### config.mk
export PLATFORM = ihp-sg13g2
export DESIGN_NAME = div_unit_flat
export DESIGN_NICKNAME = d
export VERILOG_FILES = /design/src/rtl/div_unit_pkg.sv /design/src/rtl/div_unit_if.sv /design/src/rtl/div_unit_step.sv /design/src/rtl/div_unit.sv /design/src/flat_wrapper.sv
export SDC_FILE = /design/constraint.sdc
export NUM_CORES = 1
export LEC_CHECK = 0
export BUFFER_PORTS_ARGS = -buffer_cell sg13g2_buf_2
export CAP_MARGIN = 20
export CORE_ASPECT_RATIO = 2
export CORE_MARGIN = 25
export CORE_UTILIZATION = 30
export DETAILED_ROUTE_END_ITERATION = 10
export GPL_ROUTABILITY_DRIVEN = 1
export HOLD_SLACK_MARGIN = 0.03
export PLACE_DENSITY = 0.57
export SYNTH_ARGS = -nofsm -noshare
export SYNTH_HDL_FRONTEND = slang
export SYNTH_HIERARCHICAL = 1
export SYNTH_SLANG_ARGS = --single-unit
### constraint.sdc
create_clock -name clk -period 10.68 [get_ports clk]
set_input_delay 2.136 -clock clk [delete_from_list [all_inputs] [get_ports clk]]
set_output_delay 2.136 -clock clk [all_outputs]
set_load 0.1 [all_outputs]
### src/rtl/div_unit_pkg.sv
// Shared definitions for the iterative divider: FSM states, delay counter
// width and the iteration counter width rule.
package div_unit_pkg;

    localparam int DLY_W = 32;

    typedef enum logic [1:0] {
        DIV_IDLE,
        DIV_WAIT,
        DIV_CALC,
        DIV_FIX
    } div_state_t;

    function automatic int div_cnt_w(input int data_w);
        return $clog2(data_w + 1);
    endfunction

endpackage

### src/rtl/div_unit_if.sv
// Operand/config/result bundle of the divider functional unit.
interface div_unit_if
    import div_unit_pkg::*;
#(
    parameter int DATA_W = 32
);
    logic              run;
    logic [DATA_W-1:0] in0;
    logic [DATA_W-1:0] in1;
    logic              sign_en;
    logic [DLY_W-1:0]  delay0;
    logic [DATA_W-1:0] out0;
    logic [DATA_W-1:0] out1;
    logic              busy;
    logic              done;

    modport master (
        output run, in0, in1, sign_en, delay0,
        input  out0, out1, busy, done
    );

    modport slave (
        input  run, in0, in1, sign_en, delay0,
        output out0, out1, busy, done
    );
endinterface

### src/rtl/div_unit_step.sv
// One radix-2 restoring division step: shift in a dividend bit, subtract the
// divisor magnitude and keep the difference when it is non-negative.
module div_unit_step #(
    parameter int DATA_W = 32
) (
    input  logic [DATA_W-1:0] rem_in,
    input  logic              dvd_bit,
    input  logic [DATA_W-1:0] dvsr,
    output logic [DATA_W-1:0] rem_out,
    output logic              q_bit
);
    // rem_in < dvsr always holds, so the shifted value needs one extra bit
    logic [DATA_W:0] shifted;

    assign shifted = {rem_in, dvd_bit};
    assign q_bit   = (shifted >= {1'b0, dvsr});
    assign rem_out = q_bit ? DATA_W'(shifted - {1'b0, dvsr}) : shifted[DATA_W-1:0];
endmodule

### src/rtl/div_unit.sv
// Iterative integer divider: optional capture delay, DATA_W restoring steps,
// then a sign fix-up cycle that writes quotient/remainder and pulses done.
module div_unit
    import div_unit_pkg::*;
#(
    parameter int DATA_W = 32
) (
    input logic       clk,
    input logic       rst,
    div_unit_if.slave bus
);
    localparam int CNT_W = div_cnt_w(DATA_W);

    div_state_t        state_q, state_d;
    logic [DLY_W-1:0]  dly_q, dly_d;
    logic [CNT_W-1:0]  it_q, it_d;
    logic [DATA_W-1:0] rem_q, rem_d;
    logic [DATA_W-1:0] dvd_q, dvd_d;
    logic [DATA_W-1:0] dvsr_q, dvsr_d;
    logic [DATA_W-1:0] out0_q, out0_d;
    logic [DATA_W-1:0] out1_q, out1_d;
    logic              sgn_q, sgn_d;
    logic              neg_quo_q, neg_quo_d;
    logic              neg_rem_q, neg_rem_d;
    logic              dz_q, dz_d;
    logic              done_q, done_d;

    logic [DATA_W-1:0] step_rem;
    logic              step_q;
    logic              cap_sgn, a_neg, b_neg;
    logic [DATA_W-1:0] a_mag, b_mag;

    div_unit_step #(.DATA_W(DATA_W)) u_step (
        .rem_in  (rem_q),
        .dvd_bit (dvd_q[DATA_W-1]),
        .dvsr    (dvsr_q),
        .rem_out (step_rem),
        .q_bit   (step_q)
    );

    // With no delay the operands are captured on the run edge itself, so the
    // live sign_en applies; otherwise the value latched at run is used.
    assign cap_sgn = (state_q == DIV_IDLE) ? bus.sign_en : sgn_q;
    assign a_neg   = cap_sgn & bus.in0[DATA_W-1];
    assign b_neg   = cap_sgn & bus.in1[DATA_W-1];
    assign a_mag   = a_neg ? -bus.in0 : bus.in0;
    assign b_mag   = b_neg ? -bus.in1 : bus.in1;

    // NOTE: every signal assigned here gets a default first so no latch is inferred.
    always_comb begin
        state_d   = state_q;
        dly_d     = dly_q;
        it_d      = it_q;
        rem_d     = rem_q;
        dvd_d     = dvd_q;
        dvsr_d    = dvsr_q;
        out0_d    = out0_q;
        out1_d    = out1_q;
        sgn_d     = sgn_q;
        neg_quo_d = neg_quo_q;
        neg_rem_d = neg_rem_q;
        dz_d      = dz_q;
        done_d    = 1'b0;

        case (state_q)
            DIV_IDLE: begin
                if (bus.run && !done_q) begin
                    sgn_d = bus.sign_en;
                    if (bus.delay0 == '0) begin
                        state_d = DIV_CALC;
                    end else begin
                        dly_d   = bus.delay0;
                        state_d = DIV_WAIT;
                    end
                end
            end
            DIV_WAIT: begin
                dly_d = dly_q - DLY_W'(1);
                if (dly_q == DLY_W'(1)) state_d = DIV_CALC;
            end
            DIV_CALC: begin
                rem_d = step_rem;
                dvd_d = {dvd_q[DATA_W-2:0], step_q};
                it_d  = it_q - CNT_W'(1);
                if (it_q == CNT_W'(1)) state_d = DIV_FIX;
            end
            DIV_FIX: begin
                out0_d  = dz_q ? '1 : (neg_quo_q ? -dvd_q : dvd_q);
                out1_d  = neg_rem_q ? -rem_q : rem_q;
                done_d  = 1'b1;
                state_d = DIV_IDLE;
            end
            default: state_d = DIV_IDLE;
        endcase

        // Operand capture happens on whichever edge enters CALC.
        if (state_d == DIV_CALC && state_q != DIV_CALC) begin
            rem_d     = '0;
            dvd_d     = a_mag;
            dvsr_d    = b_mag;
            neg_quo_d = a_neg ^ b_neg;
            neg_rem_d = a_neg;
            dz_d      = (bus.in1 == '0);
            it_d      = CNT_W'(DATA_W);
        end
    end

    // NOTE: state registers use non-blocking assignments so all flops update together.
    always_ff @(posedge clk or posedge rst) begin
        if (rst) begin
            state_q   <= DIV_IDLE;
            dly_q     <= '0;
            it_q      <= '0;
            rem_q     <= '0;
            dvd_q     <= '0;
            dvsr_q    <= '0;
            out0_q    <= '0;
            out1_q    <= '0;
            sgn_q     <= 1'b0;
            neg_quo_q <= 1'b0;
            neg_rem_q <= 1'b0;
            dz_q      <= 1'b0;
            done_q    <= 1'b0;
        end else begin
            state_q   <= state_d;
            dly_q     <= dly_d;
            it_q      <= it_d;
            rem_q     <= rem_d;
            dvd_q     <= dvd_d;
            dvsr_q    <= dvsr_d;
            out0_q    <= out0_d;
            out1_q    <= out1_d;
            sgn_q     <= sgn_d;
            neg_quo_q <= neg_quo_d;
            neg_rem_q <= neg_rem_d;
            dz_q      <= dz_d;
            done_q    <= done_d;
        end
    end

    assign bus.out0 = out0_q;
    assign bus.out1 = out1_q;
    assign bus.done = done_q;
    assign bus.busy = (state_q != DIV_IDLE) | done_q;
endmodule

### src/flat_wrapper.sv
// flat-port wrapper written by rule: the top's interface ports become plain ports
module div_unit_flat import div_unit_pkg::*;
#(
    parameter int DATA_W = 32
)
  (clk, rst, bus_run, bus_in0, bus_in1, bus_sign_en, bus_delay0, bus_out0, bus_out1, bus_busy, bus_done);
  div_unit_if #(.DATA_W(DATA_W)) bus_i ();
  input logic clk;
  input logic rst;
  input wire logic [$bits(bus_i.run)-1:0] bus_run;
  input wire logic [$bits(bus_i.in0)-1:0] bus_in0;
  input wire logic [$bits(bus_i.in1)-1:0] bus_in1;
  input wire logic [$bits(bus_i.sign_en)-1:0] bus_sign_en;
  input wire logic [$bits(bus_i.delay0)-1:0] bus_delay0;
  output wire logic [$bits(bus_i.out0)-1:0] bus_out0;
  output wire logic [$bits(bus_i.out1)-1:0] bus_out1;
  output wire logic [$bits(bus_i.busy)-1:0] bus_busy;
  output wire logic [$bits(bus_i.done)-1:0] bus_done;
  assign bus_i.run = bus_run;
  assign bus_i.in0 = bus_in0;
  assign bus_i.in1 = bus_in1;
  assign bus_i.sign_en = bus_sign_en;
  assign bus_i.delay0 = bus_delay0;
  assign bus_out0 = bus_i.out0;
  assign bus_out1 = bus_i.out1;
  assign bus_busy = bus_i.busy;
  assign bus_done = bus_i.done;
  div_unit #(.DATA_W(DATA_W)) u_core (.clk(clk), .rst(rst), .bus(bus_i));
endmodule
### ihp-sg13g2_excerpts/config.mk
# From ihp-sg13g2/config.mk (excerpt)
# A value set with ?= is a default, which the design's own settings replace.
export DONT_USE_CELLS += \
sg13g2_lgcp_1 \
sg13g2_sighold \
sg13g2_slgcp_1 \
sg13g2_dfrbp_2
export IO_PLACER_V ?= Metal2
export IO_PLACER_H ?= Metal3
export MIN_ROUTING_LAYER    ?= Metal2
export MAX_ROUTING_LAYER    ?= Metal5
### ihp-sg13g2_excerpts/tech.lef
# From ihp-sg13g2/lef/sg13g2_tech.lef (excerpt)
LAYER Metal2
  TYPE ROUTING ;
  DIRECTION VERTICAL ;
  PITCH 0.48 ;
  WIDTH 0.20 ;
END Metal2
LAYER Metal3
  TYPE ROUTING ;
  DIRECTION HORIZONTAL ;
  PITCH 0.42 ;
  WIDTH 0.20 ;
END Metal3
LAYER Metal4
  TYPE ROUTING ;
  DIRECTION VERTICAL ;
  PITCH 0.48 ;
  WIDTH 0.20 ;
END Metal4
LAYER Metal5
  TYPE ROUTING ;
  DIRECTION HORIZONTAL ;
  PITCH 0.42 ;
  WIDTH 0.20 ;
END Metal5
# From ihp-sg13g2/lef/sg13g2_stdcell.lef (excerpt)
SITE CoreSite
  CLASS CORE ;
  SIZE 0.48 BY 3.78 ;
END CoreSite
### ihp-sg13g2_excerpts/setRC.tcl
# From ihp-sg13g2/setRC.tcl (excerpt)
# kohm/um and pF/um, for estimates until the routed wires are extracted.
set_layer_rc -layer Metal2 -resistance 2.53519E-03 -capacitance 1.69121E-04
set_layer_rc -layer Metal3 -resistance 1.54329E-03 -capacitance 1.82832E-04
set_layer_rc -layer Metal4 -resistance 6.31424E-04 -capacitance 1.66454E-04
set_layer_rc -layer Metal5 -resistance 6.84051E-04 -capacitance 8.57431E-05
set_wire_rc -signal -resistance 2.07259E-03 -capacitance 1.73072E-04
set_wire_rc -clock -resistance 2.48603E-03 -capacitance 1.44812E-04
### ihp-sg13g2_excerpts/cells.lib
/* Excerpt of the cell library that the flow read, with its values unchanged. Cells: for some kinds
   of gate, the type with the most instances after synthesis of the first run. It also covers part
   of the worst setup path after synthesis of the first run. Delay tables are given for some arcs of
   that path, cut to the rows and columns near its slews and loads. Where several tables fit an
   arc's edges, the slowest sets its delay; tables that set no delay on this path are left out.
   Other cells, attributes and tables are omitted. */
/* ihp-sg13g2/lib/sg13g2_stdcell_typ_1p20V_25C.lib */
library (sg13g2_stdcell_typ_1p20V_25C) {
  delay_model : table_lookup;
  capacitive_load_unit (1,pf);
  leakage_power_unit : "1pW";
  time_unit : "1ns";
  voltage_unit : "1V";
  nom_temperature : 25;
  nom_voltage : 1.2;
  operating_conditions (sg13g2_stdcell_typ_1p20V_25C) {
    process : 1;
    temperature : 25;
    voltage : 1.2;
  }
  lu_table_template (TIMING_DELAY_7x7ds1) {
    variable_1 : input_net_transition;
    variable_2 : total_output_net_capacitance;
  }
  cell (sg13g2_a221oi_1) {
    area : 14.5152;
    pin (Y) {
      direction : "output";
      function : "!((A1*A2)+(B1*B2)+C1)";
      timing () {
        related_pin : "A1";
        timing_sense : negative_unate;
        timing_type : combinational;
        when : "(A2 * !B1 * !B2 * !C1)";
        cell_fall (TIMING_DELAY_7x7ds1) {
          index_1 ("0.0186, 0.0966, 0.174");
          index_2 ("0.001, 0.0234");
          values ( \
            "0.0513112, 0.151401", \
            "0.0874307, 0.193523", \
            "0.111719, 0.232021" \
          );
        }
      }
    }
    pin (A1) {
      direction : "input";
      capacitance : 0.00296655;
    }
    pin (A2) {
      direction : "input";
      capacitance : 0.00300247;
    }
    pin (B1) {
      direction : "input";
      capacitance : 0.00292453;
    }
    pin (B2) {
      direction : "input";
      capacitance : 0.00302059;
    }
    pin (C1) {
      direction : "input";
      capacitance : 0.0028559;
    }
  }
  cell (sg13g2_and2_1) {
    area : 9.072;
    pin (X) {
      direction : "output";
      function : "(A*B)";
      timing () {
        related_pin : "B";
        timing_sense : positive_unate;
        timing_type : combinational;
        cell_rise (TIMING_DELAY_7x7ds1) {
          index_1 ("0.0186, 0.0966");
          index_2 ("0.001, 0.0234");
          values ( \
            "0.0708644, 0.139707", \
            "0.101782, 0.171414" \
          );
        }
      }
    }
    pin (A) {
      direction : "input";
      capacitance : 0.00254256;
    }
    pin (B) {
      direction : "input";
      capacitance : 0.00253612;
    }
  }
  cell (sg13g2_and4_1) {
    area : 14.5152;
    pin (X) {
      direction : "output";
      function : "(A*B*C*D)";
      timing () {
        related_pin : "D";
        timing_sense : positive_unate;
        timing_type : combinational;
        cell_rise (TIMING_DELAY_7x7ds1) {
          index_1 ("0.0186, 0.0966, 0.174");
          index_2 ("0.001, 0.0234");
          values ( \
            "0.139669, 0.222515", \
            "0.167619, 0.250848", \
            "0.188147, 0.272422" \
          );
        }
      }
    }
    pin (A) {
      direction : "input";
      capacitance : 0.00236977;
    }
    pin (B) {
      direction : "input";
      capacitance : 0.00249579;
    }
    pin (C) {
      direction : "input";
      capacitance : 0.00249119;
    }
    pin (D) {
      direction : "input";
      capacitance : 0.00249915;
    }
  }
  cell (sg13g2_buf_1) {
    area : 7.2576;
    pin (X) {
      direction : "output";
      function : "A";
      timing () {
        related_pin : "A";
        timing_sense : positive_unate;
        timing_type : combinational;
        cell_rise (TIMING_DELAY_7x7ds1) {
          index_1 ("0.0186, 0.0966");
          index_2 ("0.001, 0.0234");
          values ( \
            "0.0497009, 0.115315", \
            "0.0829743, 0.149228" \
          );
        }
      }
    }
    pin (A) {
      direction : "input";
      capacitance : 0.00226339;
    }
  }
  cell (sg13g2_dfrbpq_1) {
    area : 48.9888;
    cell_leakage_power : 510.516;
    pin (Q) {
      direction : "output";
      function : "IQ";
    }
    pin (CLK) {
      direction : "input";
      capacitance : 0.00276968;
    }
    pin (D) {
      direction : "input";
      capacitance : 0.00141962;
    }
    pin (RESET_B) {
      direction : "input";
      capacitance : 0.00508666;
    }
    ff (IQ,IQN) {
      clear : "RESET_B'";
      clocked_on : "CLK";
      next_state : "D";
    }
  }
  cell (sg13g2_inv_1) {
    area : 5.4432;
    cell_leakage_power : 63.0032;
    pin (Y) {
      direction : "output";
      function : "!(A)";
    }
    pin (A) {
      direction : "input";
      capacitance : 0.00286745;
    }
  }
  cell (sg13g2_inv_2) {
    area : 7.2576;
    pin (Y) {
      direction : "output";
      function : "!(A)";
      timing () {
        related_pin : "A";
        timing_sense : negative_unate;
        timing_type : combinational;
        cell_rise (TIMING_DELAY_7x7ds1) {
          index_1 ("0.0186, 0.0966, 0.174");
          index_2 ("0.001, 0.0468");
          values ( \
            "0.0178818, 0.0843021", \
            "0.0336635, 0.126716", \
            "0.0413265, 0.160105" \
          );
        }
      }
    }
    pin (A) {
      direction : "input";
      capacitance : 0.00567488;
    }
  }
  cell (sg13g2_mux2_1) {
    area : 18.144;
    pin (X) {
      direction : "output";
      function : "(!S*A0)+(S*A1)";
      timing () {
        related_pin : "S";
        timing_sense : negative_unate;
        timing_type : combinational;
        when : "(A0 * !A1)";
        cell_fall (TIMING_DELAY_7x7ds1) {
          index_1 ("0.0186, 0.0966");
          index_2 ("0.001, 0.0234");
          values ( \
            "0.138607, 0.204684", \
            "0.171992, 0.237997" \
          );
        }
      }
    }
    pin (A0) {
      direction : "input";
      capacitance : 0.00278055;
    }
    pin (A1) {
      direction : "input";
      capacitance : 0.00288461;
    }
    pin (S) {
      direction : "input";
      capacitance : 0.00505031;
    }
  }
  cell (sg13g2_nand2_1) {
    area : 7.2576;
    cell_leakage_power : 81.2456;
    pin (Y) {
      direction : "output";
      function : "!(A*B)";
    }
    pin (A) {
      direction : "input";
      capacitance : 0.00288593;
    }
    pin (B) {
      direction : "input";
      capacitance : 0.00297812;
    }
  }
  cell (sg13g2_nor4_1) {
    area : 10.8864;
    pin (Y) {
      direction : "output";
      function : "!(A+B+C+D)";
      timing () {
        related_pin : "A";
        timing_sense : negative_unate;
        timing_type : combinational;
        cell_rise (TIMING_DELAY_7x7ds1) {
          index_1 ("0.0186, 0.0966");
          index_2 ("0.001, 0.0234, 0.039");
          values ( \
            "0.11587, 0.382602, 0.56597", \
            "0.141161, 0.408673, 0.592505" \
          );
        }
      }
    }
    pin (A) {
      direction : "input";
      capacitance : 0.00298675;
    }
    pin (B) {
      direction : "input";
      capacitance : 0.003003;
    }
    pin (C) {
      direction : "input";
      capacitance : 0.00297233;
    }
    pin (D) {
      direction : "input";
      capacitance : 0.00283259;
    }
  }
  cell (sg13g2_o21ai_1) {
    area : 9.072;
    cell_leakage_power : 126.64;
    pin (Y) {
      direction : "output";
      function : "!((A1+A2)*B1)";
    }
    pin (A1) {
      direction : "input";
      capacitance : 0.00337155;
    }
    pin (A2) {
      direction : "input";
      capacitance : 0.0033406;
    }
    pin (B1) {
      direction : "input";
      capacitance : 0.00320963;
    }
  }
  cell (sg13g2_xor2_1) {
    area : 14.5152;
    cell_leakage_power : 184.817;
    pin (X) {
      direction : "output";
      function : "(A^B)";
    }
    pin (A) {
      direction : "input";
      capacitance : 0.00574527;
    }
    pin (B) {
      direction : "input";
      capacitance : 0.00513561;
    }
  }
}
== Yosys cells after proc, flatten, opt, wreduce, memory -nomap -nowiden ==
Cells that the tools add are included.

* Register bits: 205
* Logic and storage cells: 67
* Bits of input ports: 100

* Multiplexer cells: 22
* Add/subtract/negate cells: 7
* Equality and inequality tests: 9
* Bitwise operators: 4
* $lt $le $gt $ge: 1
* Reduce and logical (&&, ||, !) cells: 11

{| class="wikitable"
|+ Operators with widths
! kind !! count
|-
| 32-bit two-way mux || 12
|-
| 32-bit negator || 4
|-
| 32-bit zero test || 2
|-
| 32-bit case mux with 2 select lines || 1
|-
| 33-bit by 32-bit greater-or-equal comparator with 1-bit output || 1
|-
| 32-bit by 1-bit equality test with 1-bit output, second input constant || 1
|-
| 32-bit by 1-bit subtractor with 32-bit output, second input constant || 1
|-
| 32-bit subtractor || 1
|-
| 6-bit two-way mux || 2
|-
| 2-bit two-way mux || 4
|-
| 2-bit case mux with 4 select lines || 1
|-
| 2-bit equality test, second input constant || 3
|-
| 6-bit by 1-bit equality test with 1-bit output, second input constant || 1
|-
| 2-bit != test, second input constant || 3
|-
| 2-bit nonzero test || 3
|-
| 6-bit by 1-bit subtractor with 6-bit output, second input constant || 1
|-
| 3-bit AND reduction || 1
|-
| 1-bit AND || 2
|-
| 2-bit by 1-bit equality test with 1-bit output, second input constant || 1
|-
| 1-bit logical AND || 2
|-
| 2-bit zero test || 1
|-
| 1-bit two-way mux || 2
|-
| 2-bit AND reduction || 1
|-
| 1-bit zero test || 1
|-
| other kinds (2) || 2
|}

== Longest topological paths before layout ==
Gate-level depths: netlist of the first run.

* Depth in word-level cells: 7
* Depth in mapped cells: 17

== By module ==
Netlist of the first run, hierarchy kept.

{| class="wikitable"
|+ By module, submodules not included
! module !! times used !! seq. area each (um^2) !! area each (um^2) !! cells an instance
|-
| div_unit || 1 || 10042.7 || 21032.8 || 1336
|-
| div_unit_step || 1 || 0.0 || 4733.7 || 441
|}

== Worst setup path before layout of the first run ==
No wires, ideal clock.

* Path kind: in2reg
* From: input bus_delay0[8]
* To: register u_core.dvd_q[4]
* Arrival time: 3.175 ns
* Slack: 7.382 ns
* Stages: 10
* Data required time: 10.558 ns
* Setup time: 0.122 ns
* Path through: nor4_1 > and4_1 > buf_1 > and2_1 > a221oi_1 > buf_2 > inv_2 > buf_8 > buf_8 > mux2_1

* Cells in the longest elaborated chain, start to end: 7

{| class="wikitable"
|+ RTL lines
! what !! line !! RTL
|-
| start, declared || flat_wrapper.sv:14 || <nowiki>input wire logic [$bits(bus_i.delay0)-1:0] bus_delay0;</nowiki>
|-
| 32-bit zero test (*) || div_unit.sv:69 || <nowiki>if (bus.delay0 == '0) begin</nowiki>
|-
| 2-bit two-way mux (*) || div_unit.sv:69 ||
|-
| 2-bit two-way mux (*) || div_unit.sv:67 || <nowiki>if (bus.run && !done_q) begin</nowiki>
|-
| 2-bit case mux with 4 select lines (*) || div_unit.sv:65 || <nowiki>case (state_q)</nowiki>
|-
| net u_core.state_d[1] || div_unit.sv:14 || <nowiki>div_state_t state_q, state_d;</nowiki>
|-
| 2-bit equality test (*) || div_unit.sv:97 || <nowiki>if (state_d == DIV_CALC && state_q != DIV_CALC) begin</nowiki>
|-
| 1-bit logical AND (*) || div_unit.sv:97 ||
|-
| 32-bit two-way mux or 2-bit nonzero test (tied branches) || n/a ||
|-
| end signal, assigned || div_unit.sv:129 || <nowiki>dvd_q <= dvd_d;</nowiki>
|-
| end, declared || div_unit.sv:18 || <nowiki>logic [DATA_W-1:0] dvd_q, dvd_d;</nowiki>
|}

Mark *: on every way through the listed nets, which the timed path passes. The rest lies on a longest branch.
A chain may end at the register's enable or synchronous reset.

== Worst setup path in the final report of the first run ==
* From: input bus_delay0[2]
* To: register u_core.rem_q[9]

* Cells in the longest elaborated chain, start to end: 7

{| class="wikitable"
|+ RTL lines
! what !! line !! RTL
|-
| 32-bit zero test (*) || div_unit.sv:69 ||
|-
| 2-bit two-way mux (*) || div_unit.sv:69 ||
|-
| 2-bit two-way mux (*) || div_unit.sv:67 ||
|-
| 2-bit case mux with 4 select lines (*) || div_unit.sv:65 ||
|-
| 2-bit equality test (*) || div_unit.sv:97 ||
|-
| 1-bit logical AND (*) || div_unit.sv:97 ||
|-
| 32-bit two-way mux or 2-bit nonzero test (tied branches) || n/a ||
|-
| end signal, assigned || div_unit.sv:128 || <nowiki>rem_q <= rem_d;</nowiki>
|-
| end, declared || div_unit.sv:17 || <nowiki>logic [DATA_W-1:0] rem_q, rem_d;</nowiki>
|}

Every way passes the cells marked *; elsewhere a longest branch is shown, timed or not.

== Use of the excerpt's cells after synthesis of the first run ==
{| class="wikitable"
|+ Cells by type
! cell type !! count !! area of all instances (um^2)
|-
| o21ai_1 || 215 || 1950.5
|-
| dfrbpq_1 || 205 || 10042.7
|-
| nand2_1 || 178 || 1291.9
|-
| inv_1 || 128 || 696.7
|-
| xor2_1 || 95 || 1378.9
|-
| buf_1 || 84 || 609.6
|-
| nor4_1 || 37 || 402.8
|-
| and2_1 || 29 || 263.1
|-
| mux2_1 || 27 || 489.9
|-
| a221oi_1 || 24 || 348.4
|-
| and4_1 || 8 || 116.1
|-
| inv_2 || 2 || 14.5
|-
| other types (28) || 745 || 8161.4
|-
| total || 1777 || 25766.5
|}

== Slew, load and delay along the worst setup path after synthesis of the first run ==
No wires, ideal clock.

* Path kind: in2reg
* Arrival at the input port: 2.1360 ns

{| class="wikitable"
|+ Arc by arc
! cell type !! pins !! transitions !! input slew (ns) !! output load (pF) !! cell delay (ns) !! arrival at the output (ns)
|-
| nor4_1 || A->Y || fall->rise || 0.0000 || 0.0026 || 0.1283 || 2.2643
|-
| and4_1 || D->X || rise->rise || 0.1057 || 0.0023 || 0.1748 || 2.4391
|-
| buf_1 || A->X || rise->rise || 0.0371 || 0.0148 || 0.0980 || 2.5371
|-
| and2_1 || B->X || rise->rise || 0.0697 || 0.0059 || 0.1062 || 2.6434
|-
| a221oi_1 || A1->Y || rise->fall || 0.0389 || 0.0026 || 0.0679 || 2.7112
|-
| buf_2 || A->X || fall->fall || 0.0679 || 0.0187 || 0.1081 || 2.8193
|-
| inv_2 || A->Y || fall->rise || 0.0426 || 0.0118 || 0.0404 || 2.8597
|-
| buf_8 || A->X || rise->rise || 0.0355 || 0.0526 || 0.0843 || 2.9440
|-
| buf_8 || A->X || rise->rise || 0.0400 || 0.0457 || 0.0838 || 3.0278
|-
| mux2_1 || S->X || rise->fall || 0.0368 || 0.0014 || 0.1477 || 3.1755
|}

* Arrival time: 3.1755 ns
* Data required time: 10.5579 ns
* Slack: 7.3825 ns

==> results of run 1 <==
power by group:
| part | switching, mW | internal [mW] |
|---|---|---|
| Sequential | 0.00807 | 1.03 |
| Clock | 0.240 | 0.456 |
| Combinational | 0.0401 | 0.0286 |
through the flow:
step	cells	utilization	power, mW	setup slack (ns)	instance area, um^2
5_1_grt	1991	0.335	1.85	6.63	28500
4_1_cts	1991	0.335	1.81	6.82	28500
3_5_place_dp	1957	0.317	1.12	6.49	26900
3_3_place_gp	1957	0.317	1.11	6.54	26900
6_report	1991	0.335	1.81	6.81	28500
2_1_floorplan	1777	-	1.09	4.86	25800
sequential cells by signal, summed over array words and instances, names as in the netlist:
signal,count
u_core/bus.done,1
u_core/bus.out0,32
u_core/bus.out1,32
u_core/dly_q,32
u_core/dvd_q,32
u_core/dvsr_q,32
u_core/dz_q,1
u_core/it_q,6
u_core/neg_quo_q,1
u_core/neg_rem_q,1
u_core/rem_q,32
u_core/sgn_q,1
u_core/state_q,2
worst max-delay path: stages:
cell	delay (ns)
sg13g2_buf_2	0.08
sg13g2_nor4_1	0.05
sg13g2_and4_1	0.16
sg13g2_and2_1	0.12
sg13g2_a221oi_1	0.45
sg13g2_buf_1	0.29
sg13g2_buf_1	0.22
sg13g2_buf_1	0.18
sg13g2_buf_1	0.19
sg13g2_a22oi_1	0.09
sg13g2_inv_1	0.05
cells by family after synthesis:
family / share of synthesized area
xor gates and xnor gates: 0.101
buffers and inverters: 0.0825
DFF: 0.390
and+or+nand+nor: 0.238
AOI/OAI and AO/OA: 0.169
muxes: 0.0190
final timing paths:
path,slack [ns],cells after the start,end,start
worst max-delay path,6.81,11,u_core/rem_q[9],bus_delay0[2]
worst min-delay path,0.28,2,u_core/bus.out1[17],u_core/bus.out1[17]
worst max register to register,7.50,16,u_core/rem_q[11],u_core/dvsr_q[11]
worst min register to register,0.28,2,u_core/bus.out1[17],u_core/bus.out1[17]
max in group asynchronous,7.16,8,u_core/bus.out0[12],rst
min in group asynchronous,2.35,3,u_core/dvsr_q[6],rst
per-layer routing:
layer / global-route usage / up-vias
Metal1: - / 6735
Metal4: 0.00119 / 0
Metal5: 0 / -
Metal2: 0.186 / 6363
Metal3: 0.0946 / 422
synthesized netlist by cell type, types with 2 or more instances:
| master | instances | area [um^2] |
|---|---|---|
| sg13g2_mux2_1 | 27 | 490 |
| sg13g2_buf_16 | 4 | 181 |
| sg13g2_buf_2 | 26 | 236 |
| sg13g2_buf_8 | 9 | 212 |
| sg13g2_nor3_2 | 2 | 32.7 |
| sg13g2_and4_1 | 8 | 116 |
| sg13g2_nor3_1 | 51 | 463 |
| sg13g2_and3_1 | 7 | 88.9 |
| sg13g2_nand3_1 | 70 | 635 |
| sg13g2_o21ai_1 | 215 | 1950 |
| sg13g2_buf_4 | 12 | 174 |
| sg13g2_or4_1 | 15 | 218 |
| sg13g2_nand4_1 | 29 | 316 |
| sg13g2_a21oi_1 | 78 | 708 |
| sg13g2_nor4_2 | 11 | 240 |
| sg13g2_or2_1 | 32 | 290 |
| sg13g2_nor2b_1 | 44 | 399 |
| sg13g2_a221oi_1 | 24 | 348 |
| sg13g2_or2_2 | 2 | 21.8 |
| sg13g2_inv_2 | 2 | 14.5 |
| sg13g2_a21o_1 | 26 | 330 |
| sg13g2_xnor2_1 | 85 | 1230 |
| sg13g2_dfrbpq_1 | 205 | 10000 |
| sg13g2_nor2_1 | 68 | 494 |
| sg13g2_and4_2 | 3 | 49.0 |
| sg13g2_a22oi_1 | 91 | 987 |
| sg13g2_nand2_1 | 178 | 1290 |
| sg13g2_nor4_1 | 37 | 403 |
| sg13g2_inv_1 | 128 | 697 |
| sg13g2_xor2_1 | 95 | 1380 |
| sg13g2_and2_1 | 29 | 263 |
| sg13g2_buf_1 | 84 | 610 |
| sg13g2_nand2b_1 | 45 | 408 |
| sg13g2_or3_1 | 13 | 165 |
| sg13g2_nand3b_1 | 17 | 216 |
area by class of cell:
cell class              instances  area (um^2)  area share
multi-input cells            1307        13600       0.478
flip-flops and latches        205        10000       0.353
clock buffers                  34         1520      0.0534
inverters                     130          711      0.0250
repair buffers                315         2590      0.0908
==> run_results.csv, run 1 <==
group,metric,value,unit
status,result_of_the_run,"completed",
yosys,post_synth.cell_area_avg,14.5,um^2
floorplanning,floorplan.die.width,257,um
sta,worst-slew-pin-transition,0.558,ns
job,maxCapViolations,0,
layout,layout_common_cells,"sg13g2_o21ai_1 (215), sg13g2_dfrbpq_1 (205), sg13g2_nand2_1 (178)",
detailed_routing,route.final.wire_length,62.6,mm
layout,final_layout_size_suffix_gt1_frac,0.113,
detailed_routing,highest-signal-layer,"Metal4",
floorplanning,top_level_ports,166,
detailed_routing,drtIter0Drc,801,
detailed_routing,drt_pre_antenna_iters,5,
min_path,min-delay-path-class,"flip-flop to flip-flop",
layout,diodes,0,
cts,numClockSinks,205,
cts,clk_path_buf_depth,3,
sta,post-route-min-period,3.87,ns
global_routing,grt_pass1_vias,12900,
floorplanning,tap_cells,0,
global_routing,number_of_antenna_violations_at_the_first_check_in_global_routing,0,
detailed_routing,routed_via_density,6.79,
setup_path,critical_path.startpoint_type,"input port",
setup_path,crit_fanout,8,
yosys,synth.lib_cells_used.distinct,40,
placement,placement.io_buffers,165,
floorplanning,row_count,109,
layout,synthToLayoutAreaGrowth,10.4,%
detailed_routing,metal2Wirelength,34.9,mm
cts,maximum_level_of_the_cts_h_tree,2,
layout,final_common_cell,"sg13g2_o21ai_1",
placement,dpl.hpwl,51.6,mm
sta,timing.final.max_slew_violations,0,
floorplanning,design.die.area,119000,um^2
detailed_routing,route.detailed.wl_per_inst,31.5,um
floorplanning,placeableCoreArea,85000,um^2
cts,worstSkewPairLatency,0.26,ns
cts,holdBufCountCts,0,
sta,clock.fmax,258,MHz
yosys,synth_area,25800,um^2
sta,post-route-period-util,0.363,
layout,count_of_nets_after_finishing,2090,
detailed_routing,dr_wl_metal3,24.8,mm
cts,post-cts-setup-buffers,0,
yosys,yosysWarnings,5,
setup_path,timing.critical_path.to_type,"flip-flop",
sta,max-slew-margin-rel,0.777,
sta,final.setup.tns,0,ns
cts,cts.root.buffer_cell,"sg13g2_buf_16",
floorplanning,initial_core_util,0.303,
detailed_routing,antenna_violating_nets_left,0,
yosys,synth_nets,1877,
cts,clkTransAtPathRegs,0.02,ns
yosys,syn-instance-count,1777,
global_routing,globalRoute.totalOverflow,0,
setup_path,worst-setup-path-type,"input port to flip-flop",
detailed_routing,drc,0,
placement,final_weighted_congestion_in_routability_driven_placement,0.534,
yosys,dominantRegCellSynth,"sg13g2_dfrbpq_1",
cts,cts_tree,"built",
sta,hold_ws,0.279,ns
global_routing,grt_first_pass_wirelength,94.4,mm
detailed_routing,vias,13500,
setup_path,cp_data_required_time,10.82,ns
global_routing,grt_use_total,0.0682,
setup_path,timing.critical_path.arrival,4.02,ns
sta,fin_worst_skew,0.0107,ns
yosys,synth.yosys.seq_area_share,0.390,
global_routing,maximum_number_of_pins_on_one_net_before_global_route_repair,9,
sta,rsz0062_at_grt,"false",
power_and_ir_drop,cell_pwr_density,63.5,nW/um^2
sta,drv_fanout,0,
floorplanning,die_height,464,um
sta,finalHoldViolations,0,
cts,postCtsResizedCells,0,
power_and_ir_drop,worst_ir_drop_vdd,1.92,mV
sta,report.final.setup_viol,0,
yosys,synth.ff_latch_count,205,
layout,filler_cell_count,5669,
power_and_ir_drop,power.static_leakage,3650,nW
cts,tritoncts.num_buffers,31,
detailed_routing,route.metal4.wl,2.90,mm
(Power assumes the default switching activity.)
==> run 2, diff against run 1 <==
--- a/config.mk
+++ b/config.mk
@@ -13,7 +13,7 @@
 export DETAILED_ROUTE_END_ITERATION = 10
 export GPL_ROUTABILITY_DRIVEN = 1
 export HOLD_SLACK_MARGIN = 0.03
-export PLACE_DENSITY = 0.57
+export PLACE_DENSITY = 0.59
 export SYNTH_ARGS = -nofsm -noshare
 export SYNTH_HDL_FRONTEND = slang
 export SYNTH_HIERARCHICAL = 1
==> constraint.sdc (replaced) <==
create_clock -name clk -period 3.2 [get_ports clk]
set_input_delay 0.64 -clock clk [delete_from_list [all_inputs] [get_ports clk]]
set_output_delay 0.64 -clock clk [all_outputs]
set_load 0.1 [all_outputs]
==> run 2 against run 1 <==
Clock skew is 0.0013 ns lower. Core utilization increased by 0.13 points. Final area increased by 0.38%. Critical endpoint is now u_core/rem_q[5]. Clock-buffer cell count is the same. Worst setup slack worse by 6.2 ns. Combinational power rose to 3.4 times the previous value. Sequential power increased to 3.3 times the previous value. Register-to-register slack lost 6.9 ns. First-iteration DRC count up 19%. Clock power rose to 3.3 times the previous value. Largest cell class unchanged. Critical path depth grew 3.
==> run_results.csv, run 2 (same netlist as run 1, synthesis figures left out) <==
group,metric,value,unit
power_and_ir_drop,worst_ir_drop_vdd,3.46,mV
layout,count_of_nets_after_finishing,2102,
placement,dp.cells,1969,
layout,layout_common_cells,"sg13g2_o21ai_1 (215), sg13g2_dfrbpq_1 (205), sg13g2_nand2_1 (178)",
placement,placement.io_buffers,165,
sta,rsz0062_at_grt,"false",
sta,report.final.setup_viol,0,
setup_path,r2r.worst_path.cells,14,
sta,finalHoldViolations,0,
setup_path,crit_fanout,8,
layout,finish.cell_count_without_fillers,2003,
sta,final.setup.tns,0,ns
detailed_routing,route.detailed.wl_per_inst,31.0,um
detailed_routing,drtIter0Drc,957,
floorplanning,placeableCoreArea,85000,um^2
power_and_ir_drop,combinationalPowerShare,0.039,
placement,dp_slack,0.649,ns
cts,post-cts-setup-buffers,0,
setup_path,critical_path.startpoint_type,"flip-flop",
global_routing,globalRoute.totalOverflow,0,
sta,max-slew-margin-rel,0.826,
min_path,min-delay-path-class,"flip-flop to flip-flop",
power_and_ir_drop,power_dissipated_by_switching_net_loads,954,uW
detailed_routing,route.metal4.wl,2.74,mm
cts,worstSkewPairLatency,0.26,ns
sta,worst-slew-pin-transition,0.435,ns
global_routing,number_of_antenna_violations_at_the_first_check_in_global_routing,0,
setup_path,worst-setup-path-type,"flip-flop to flip-flop",
cts,holdBufCountCts,0,
cts,postCtsResizedCells,0,
floorplanning,top_level_ports,166,
layout,final_common_cell,"sg13g2_o21ai_1",
job,maxCapViolations,0,
sta,drv_fanout,0,
sta,post-route-period-util,0.804,
global_routing,maximum_number_of_pins_on_one_net_before_global_route_repair,9,
floorplanning,row_count,109,
status,result_of_the_run,"completed",
floorplanning,tap_cells,0,
layout,diodes,0,
detailed_routing,antenna_violating_nets_left,0,
sta,clock.fmax,388,MHz
power_and_ir_drop,power.static_leakage,3650,nW
cts,maximum_level_of_the_cts_h_tree,2,
detailed_routing,highest-signal-layer,"Metal4",
detailed_routing,dr_wl_metal3,24.7,mm
min_path,hold_depth,2,
floorplanning,design.die.area,119000,um^2
setup_path,timing.critical_path.to_type,"flip-flop",
floorplanning,initial_core_util,0.303,
detailed_routing,metal2Wirelength,34.6,mm
setup_path,cp_data_required_time,3.34,ns
power_and_ir_drop,share_seq_of_total_power,0.576,
floorplanning,floorplan.die.width,257,um
floorplanning,die_height,464,um
power_and_ir_drop,power_switching_share,0.159,
sta,timing.final.max_slew_violations,0,
cts,clk_path_buf_depth,3,
power_and_ir_drop,internal_power,5.06,mW
layout,synthToLayoutAreaGrowth,10.9,%
cts,clkTransAtPathRegs,0.03,ns
cts,numClockSinks,205,
placement,dpl.hpwl,51.4,mm
detailed_routing,route.final.wire_length,62.1,mm
cts,tritoncts.num_buffers,31,
global_routing,grt_pass1_vias,12900,
power_and_ir_drop,power,6.02,mW
power_and_ir_drop,clockPowerShare,0.384,
layout,final_layout_size_suffix_gt1_frac,0.115,
setup_path,timing.critical_path.arrival,2.71,ns
detailed_routing,routed_via_density,6.66,
sta,post-route-min-period,2.57,ns
detailed_routing,drc,0,
global_routing,grt_use_total,0.0674,
power_and_ir_drop,cell_pwr_density,211,nW/um^2
cts,cts_tree,"built",
global_routing,grt_first_pass_wirelength,93.4,mm
sta,finalWorstSetupSlack,0.626,ns
sta,hold_ws,0.278,ns
detailed_routing,vias,13300,
detailed_routing,drt_pre_antenna_iters,5,
cts,cts.root.buffer_cell,"sg13g2_buf_16",
sta,fin_worst_skew,0.00942,ns
placement,final_weighted_congestion_in_routability_driven_placement,0.524,
==> run 2: power by group through the flow <==
stage          clock network (mW)  logic, mW  registers, mW
2_1_floorplan                   0      0.133           3.49
3_5_place_dp                    0      0.236           3.49
4_1_cts                      2.35      0.237           3.47
6_report                     2.31      0.237           3.47
3_3_place_gp                    0      0.232           3.49
5_1_grt                      2.44      0.260           3.47
==> run 2: through the flow <==
stage / area, um^2 / util
floorplan: 25800 / -
global placement: 27100 / 0.318
detailed placement: 27100 / 0.318
CTS: 28600 / 0.336
global route: 28600 / 0.336
finish: 28600 / 0.336
==> run 2: critical path: stages (launching register included) <==
cell	delay (ns)
sg13g2_dfrbpq_1	0.25
sg13g2_xor2_1	0.14
sg13g2_nor4_2	0.26
sg13g2_nand3_1	0.16
sg13g2_a221oi_1	0.14
sg13g2_or4_1	0.23
sg13g2_o21ai_1	0.19
sg13g2_nand4_1	0.07
sg13g2_and4_2	0.21
sg13g2_a21o_2	0.18
sg13g2_buf_1	0.20
sg13g2_nand3_1	0.14
sg13g2_xnor2_1	0.12
sg13g2_a22oi_1	0.10
sg13g2_inv_1	0.04
==> run 2: routing by layer <==
layer	track usage	vias up
Metal1	-	6759
Metal3	0.0945	429
Metal4	0.000216	0
Metal2	0.183	6145
Metal5	0	-
==> run 2: cell type report <==
| class | count | area, um^2 |
|---|---|---|
| fillers | 5656 | 56500 |
| inverters | 130 | 713 |
| clock buffers | 34 | 1520 |
| multi-input cells | 1307 | 13600 |
| repair buffers | 327 | 2690 |
| flip-flops and latches | 205 | 10000 |
==> run 2: final timing paths <==
kind / start / endpoint / slack, ns
hold / removal: u_core/bus.out1[19] / u_core/bus.out1[19] / 0.28
min in group asynchronous: rst / u_core/dly_q[6] / 0.73
max in group asynchronous: rst / u_core/bus.out0[1] / 1.69
setup / recovery: u_core/dvsr_q[11] / u_core/rem_q[5] / 0.63
setup reg to reg: u_core/dvsr_q[11] / u_core/rem_q[5] / 0.63
hold reg to reg: u_core/bus.out1[19] / u_core/bus.out1[19] / 0.28
